`config.mk`:
```
export PLATFORM = asap7
export DESIGN_NAME = boa_stage_if
export DESIGN_NICKNAME = d
export VERILOG_FILES = /design/src/rtl/boa_stage_if.sv
export SDC_FILE = /design/constraint.sdc
export NUM_CORES = 1
export LEC_CHECK = 0
export BUFFER_PORTS_ARGS = -buffer_cell BUFx4_ASAP7_75t_R
export CORE_MARGIN = 1
export CORE_UTILIZATION = 59
export CORNER = WC
export CTS_CLUSTER_DIAMETER = 30
export DETAILED_ROUTE_END_ITERATION = 10
export PLACE_DENSITY_LB_ADDON = 0.3
export SLEW_MARGIN = 20
export SYNTH_ARGS = -nofsm -noshare
export SYNTH_HDL_FRONTEND = slang
export SYNTH_SLANG_ARGS = --single-unit
```
`constraint.sdc`:
```
# times in ps, capacitances in fF
create_clock -name clk -period 560 [get_ports clk]
set_input_delay 56 -clock clk [delete_from_list [all_inputs] [get_ports clk]]
set_output_delay 56 -clock clk [all_outputs]
set_load 0.5 [all_outputs]
```
`src/rtl/boa_stage_if.sv`:
```
// Boa32 instruction fetch stage: PC generation, credit-limited in-order imem reads,
// and a small {pc, insn} queue feeding decode over valid/ready.
module boa_stage_if #(
   parameter logic [31:0] ENTRY_PC = 32'h4000_0000,
   parameter int          DEPTH    = 2
) (
   input  logic        clk,
   input  logic        rst,
   output logic        imem_re,
   output logic [31:0] imem_addr,
   input  logic        imem_ready,
   input  logic        imem_rvalid,
   input  logic [31:0] imem_rdata,
   input  logic        fw_branch,
   input  logic [31:0] fw_branch_addr,
   output logic        id_valid,
   output logic [31:0] id_pc,
   output logic [31:0] id_insn,
   input  logic        id_ready
);

   localparam int AW = (DEPTH > 1) ? $clog2(DEPTH) : 1;
   localparam int CW = $clog2(DEPTH + 1);
   localparam logic [CW:0] LIM = (CW+1)'(DEPTH);

   logic [31:0]   r_pc;
   logic [CW-1:0] r_out;
   logic [CW-1:0] r_drop;
   logic [31:0]   r_rq_pc [DEPTH];
   logic [AW-1:0] r_rq_head, r_rq_tail;
   logic [31:0]   r_oq_pc   [DEPTH];
   logic [31:0]   r_oq_insn [DEPTH];
   logic [AW-1:0] r_oq_head, r_oq_tail;
   logic [CW-1:0] r_occ;

   logic          w_pop, w_acc, w_rsp, w_push;
   logic [CW:0]   w_credit;
   logic [1:0]    w_unused_addr_lo;

   assign w_unused_addr_lo = fw_branch_addr[1:0];

   assign id_valid  = (r_occ != '0);
   assign id_pc     = r_oq_pc[r_oq_head];
   assign id_insn   = r_oq_insn[r_oq_head];
   assign imem_addr = r_pc;

   // A slot freed by this cycle's pop can already be claimed by a new request.
   assign w_pop    = id_valid && id_ready;
   assign w_credit = {1'b0, r_out} + {1'b0, r_occ} - (CW+1)'(w_pop);
   assign imem_re  = rst && !fw_branch && (w_credit < LIM);
   assign w_acc    = imem_re && imem_ready;
   assign w_rsp    = imem_rvalid && (r_out != '0);
   assign w_push   = w_rsp && (r_drop == '0) && !fw_branch;

   always_ff @(posedge clk or negedge rst) begin
      if (!rst) begin
         r_pc      <= ENTRY_PC;
         r_out     <= '0;
         r_drop    <= '0;
         r_rq_head <= '0;
         r_rq_tail <= '0;
         for (int i = 0; i < DEPTH; i++) r_rq_pc[i] <= '0;
      end else begin
         if (fw_branch)  r_pc <= {fw_branch_addr[31:2], 2'b00};
         else if (w_acc) r_pc <= r_pc + 32'd4;

         r_out <= r_out + CW'(w_acc) - CW'(w_rsp);

         if (w_acc) begin
            r_rq_pc[r_rq_tail] <= r_pc;
            r_rq_tail          <= r_rq_tail + AW'(1);
         end
         if (w_rsp) r_rq_head <= r_rq_head + AW'(1);

         // Everything still outstanding after this cycle is stale once we redirect.
         if (fw_branch)                  r_drop <= r_out - CW'(w_rsp);
         else if (w_rsp && r_drop != '0) r_drop <= r_drop - CW'(1);
      end
   end

   always_ff @(posedge clk or negedge rst) begin
      if (!rst) begin
         r_oq_head <= '0;
         r_oq_tail <= '0;
         r_occ     <= '0;
         for (int i = 0; i < DEPTH; i++) begin
            r_oq_pc[i]   <= '0;
            r_oq_insn[i] <= '0;
         end
      end else if (fw_branch) begin
         r_oq_head <= '0;
         r_oq_tail <= '0;
         r_occ     <= '0;
      end else begin
         if (w_push) begin
            r_oq_pc[r_oq_tail]   <= r_rq_pc[r_rq_head];
            r_oq_insn[r_oq_tail] <= imem_rdata;
            r_oq_tail            <= r_oq_tail + AW'(1);
         end
         if (w_pop) r_oq_head <= r_oq_head + AW'(1);
         r_occ <= r_occ + CW'(w_push) - CW'(w_pop);
      end
   end

endmodule

```
== Word level (Yosys, flattened, before mapping) ==
Cells that the tools add are included.
Storage, ports and cells
  bits in registers: 234
  bits of input ports: 70
  word-level logic and storage cells: 84
Cells by class
  add/sub/neg operators: 13
  $lt $le $gt $ge: 7
  multiplexer cells: 25
  bitwise logic cells: 5
  reduce and logical (&&, ||, !) cells: 20
Operators by type and width (number)
  $mux 32: 13
  $bwmux 64: 3
  $demux 32 s1: 2
  $add 32x3->32 const B: 1
  $reduce_bool 2->1: 7
  $logic_and 1x1->1: 10
  $ge 2x2->1 const B: 4
  $not 1->2: 4
  $mux 2: 3
  $sub 2x1->2: 3
  $add 1x1->1 const B: 4
  $add 2x1->2: 2
  $lt 2x1->1 const B: 2
  $mux 1: 4
  $add 2x2->3: 1
  $lt 3x2->1 const B: 1
  $sub 3x1->3: 1
  $logic_not 2->1: 1
  $reduce_and 2->1: 1
  $sub 2x1->2 const B: 1
  $logic_not 1->1: 1
  $not 1->1: 1

== Depth between registers and ports, before layout ==
  depth after elaboration: 8
  mapped depth: 9
  depth with buffers taken out: 5

== Worst setup path before layout ==
OpenSTA, ideal clock, no wires.
  path kind: reg2reg
  from: register r_pc[5] (netlist: imem_addr[5])
  to: register r_pc[24] (netlist: imem_addr[24])
  data arrival time: 490.0 ps
  required time: 549.4 ps
  path slack: 59.4 ps
  stages on the path, launching flop included: 8
  path buffers: 2
  clock period less this slack: 500.6 ps
  cells stage by stage: DFFASRHQNx1 > OR5x1 > BUFx6f > OR4x1 > OR2x2 > OR4x1 > OA211x2 > BUFx6f
On the way
  cells in the longest elaborated chain, start to end: 3
RTL lines
  from (decl): RTL line 26  | logic [31:0] r_pc;
  from (signal assigned): RTL line 64  | if (fw_branch) r_pc <= {fw_branch_addr[31:2], 2'b00};
  from (signal assigned): RTL line 65  | else if (w_acc) r_pc <= r_pc + 32'd4;
  $add 32x3->32: RTL line 65
  $mux 32: RTL line 65
  $mux 32: RTL line 64
No other way between the ends. The select of a mux whose other input is x is not followed.
A chain may end at the register's enable or synchronous reset.

== Final worst setup path ==
  from: register r_pc[9] (netlist: imem_addr[9])
  to: register r_pc[20] (netlist: imem_addr[20])
Same word-level chain as after synthesis.

==> results by group <==
Die
  – Die area: 358 um2
  – Initial core utilization: 59.8%
  – Io pins: 168
  – Die Wd: 18.9 um
  – DIE HEIGHT: 18.9 um
  – CORE AREA: 282 um2
  – Row cnt: 62

STA
  – Fin. Hold Viols: 0
  – Final setup vio count: 0
  – Layout Skew: about 11 ps
  – Tightest Pin Transition: 230 ps
  – Final Max Tran Viols: 0
  – Clock period minus worst slack: about 550 ps
  – RSZ-0062 raised after global routing: false
  – WHS: about 8.3 ps
  – Rel. slew slack: ~28%
  – Setup_tns: 0 ps
  – Tcrit/Tclk final: 98.1%
  – FMAX: 1820 MHz

Route
  – Drt first pass iters: 4
  – Remaining DRCs: 0
  – M3 WL: 1650 um
  – Final ANT Viol Nets: 0
  – Wire per inst: 1.84 um
  – M4 wire length: roughly 500 um
  – Final wirelength: around 3400 um
  – DR iter-0 viols: 404
  – Length of routed wiring on M2: 1200 um
  – Vias per cell: 6.65
  – Vias: 12392

Clock network
  – Clock-pin slew on the worst setup and hold paths: ~23 ps
  – Root Driver: BUFx4
  – Clock Path Buffers: 3
  – Clock Sink Count: 224
  – CTS tree: built
  – # H-tree levels: 1
  – CTS buffer count: 27
  – Clock latency on the worst-skew pair: 145 ps

Synthesis
  – Post-synth top area cell: DFFASRHQNx1
  – Seq/Total Area, Yosys: 50.3%
  – Adder-cell area share of the yosys netlist: 0%
  – Top cells by area, synth: DFFASRHQNx1, OA21x2, NAND2x1
  – Mapped Cells: 1194
  – Netlist cell types: 34
  – Synthesis Warnings: 1
  – Main combinational cell family by area after synthesis: compound AO/OA/AOI/OAI gates
  – Mapped cell area: 169 um2
  – Compound-Gate Fraction of Synth Area: 20.5%
  – Register bit total from synthesis: roughly 220
  – Share of the synthesized area in the top cell type: 50.3%
  – Syn_area_per_cell: 0.141 um2
  – Xor-xnor portion of the synthesized cell area: 1.55%
  – Async SR Flop Fraction: 100%
  – Main synth FF type: DFFASRHQNx1
  – Simple-gate share of the synthesized area: between 20 and 25%

GRT
  – Number of global-route vias before repair: 11172
  – Pin count of the biggest net entering global routing: 77
  – GR Overflow Total: 0
  – GRT Resource Usage Total: about 11%
  – First-pass GRT wire length: ~5500 um

Power
  – Comb power frac: 39.0%
  – Pwr/cell area: around 7600 nW/um2
  – Internal power: 0.00115 W
  – Lkg Pwr: 2050 nW
  – P_sw: 0.000475 W
  – Sw Ratio: approximately 29%
  – Seq pwr share: 41.4%
  – Max VDD drop: about 3.9 mV
  – Clock network fraction of total power: 19.6%

Final layout
  – Most frequent cells in the layout: DFFASRHQNx1, TIEHIx1, BUFx2
  – Final Net Count: 1789
  – Share of cells above drive strength 1: 35.7%
  – Layout Utilization: 76.2%
  – Ant diodes: 0
  – Layout area overhead: 27.4%
  – Final Non-Filler Cells: 1863

Place
  – Hpwl dp: approximately 2200 um
  – Dpl cells: 1651
  – GP Congestion: 0.548
  – Port Buffer Count: 161

Critical path
  – Worst setup SP type: flip-flop
  – CP max FO: 9
  – Worst endpoint required time: 669 ps
  – Crit path kind: flip-flop to flip-flop
  – CP arrival: 658 ps
  – Critical Path End Type: flip-flop

Job
  – Max_cap viols: 0

Worst hold path
  – Hold WC Path Type: input port to flip-flop

Status
  – Outcome: complete, no violations
==> routing by layer <==
| metal | part of all wire (%) | up-vias | track usage, % |
|---|---|---|---|
| M1 | - | 4688 | - |
| M2 | 35 | 6633 | 28.8 |
| M3 | 48 | 966 | 22.3 |
| M4 | 15 | 105 | 3.03 |
| M5 | 2.2 | 0 | 2.06 |
| M6 | 0 | 0 | 0 |
| M7 | 0 | - | 0 |
==> per-stage QoR <==
step	total power [W]	setup WS (ps)	instance area (um2)
floorplan	0.00113	59.4	179
global placement	0.00128	46.1	196
detailed placement	0.00130	45.2	196
CTS	0.00163	5.91	213
global route	0.00169	1.66	215
finish	0.00163	10.8	215
==> worst max-delay path, stage by stage (launching register included) <==
cell	delay (ps)
DFFASRHQNx1	110
OR5x1	99
OR4x2	100
BUFx2	57
INVx1	23
AND5x1	61
AO221x1	32
BUFx2	27
==> final timing paths <==
kind,from,to,slack (ps),depth (start not counted)
max in group asynchronous,rst,imem_addr[30]$_DFFE_PN1P_,438,4
worst max register to register,imem_addr[9]$_DFFE_PN0P_,imem_addr[20]$_DFFE_PN0P_,11,7
worst min register to register,imem_addr[31]$_DFFE_PN0P_,r_rq_pc[31]$_DFFE_PN0P_,96,2
worst min-delay path,imem_rdata[4],r_oq_insn[4]$_DFFE_PN0P_,8,4
worst max-delay path,imem_addr[9]$_DFFE_PN0P_,imem_addr[20]$_DFFE_PN0P_,11,7
min in group asynchronous,rst,r_oq_insn[26]$_DFFE_PN0P_,19,4
==> repair_timing <==
action | CTS | global route
gates resized for setup | 0 | 3
hold buffers | 134 | 26
setup endpoints to repair | 0 | 42
setup buffers | 0 | 3
endpoints found under the hold margin | 195 | 33
==> synthesized netlist by cell type, types with 7 or more instances <==
library cell,instances
DFFASRHQNx1,224
NAND2x1,160
OA21x2,160
AO21x1,156
NOR2x1,134
INVx1,133
BUFx2,85
AND2x2,18
OR3x1,17
OR4x1,16
OR2x2,11
XNOR2x2,11
AND3x1,8
OR5x1,8
AO221x1,7
AO32x1,7
==> cell type report <==
class,instances,area [um2]
repair buffers,359,32.0
inverters,133,5.82
clock buffers,47,7.23
tie cells,228,9.97
well taps,124,3.62
flip-flops and latches,224,84.9
multi-input cells,746,71.2
clock inverters,2,0.146
fillers,1293,67.1
==> registers in the layout (all words and copies together), names as in the netlist <==
name,flops
r_occ,2
r_rq_head,1
r_oq_tail,1
r_oq_head,1
r_rq_pc,60
r_drop,2
imem_addr,30
r_out,2
r_oq_insn,64
r_rq_tail,1
r_oq_pc,60
==> logic make-up (layout without fill, tap and decap cells) <==
kind of cell    after synthesis  count (layout)
flops                       224             224
simple gates                381             381
compound gates              349             349
other cells                   2             228
buf+inv                     222             541
xor+xnor                     16              16
==> power by group through the flow <==
stage,Combinational [W],Sequential [W],Clock (W)
floorplan,0.000454,0.000671,0
global placement,0.000606,0.000679,0
detailed placement,0.000615,0.000682,0
CTS,0.000631,0.000675,0.000321
global route,0.000669,0.000684,0.000334
finish,0.000636,0.000675,0.000319
Power figures use the tool's default switching activity.
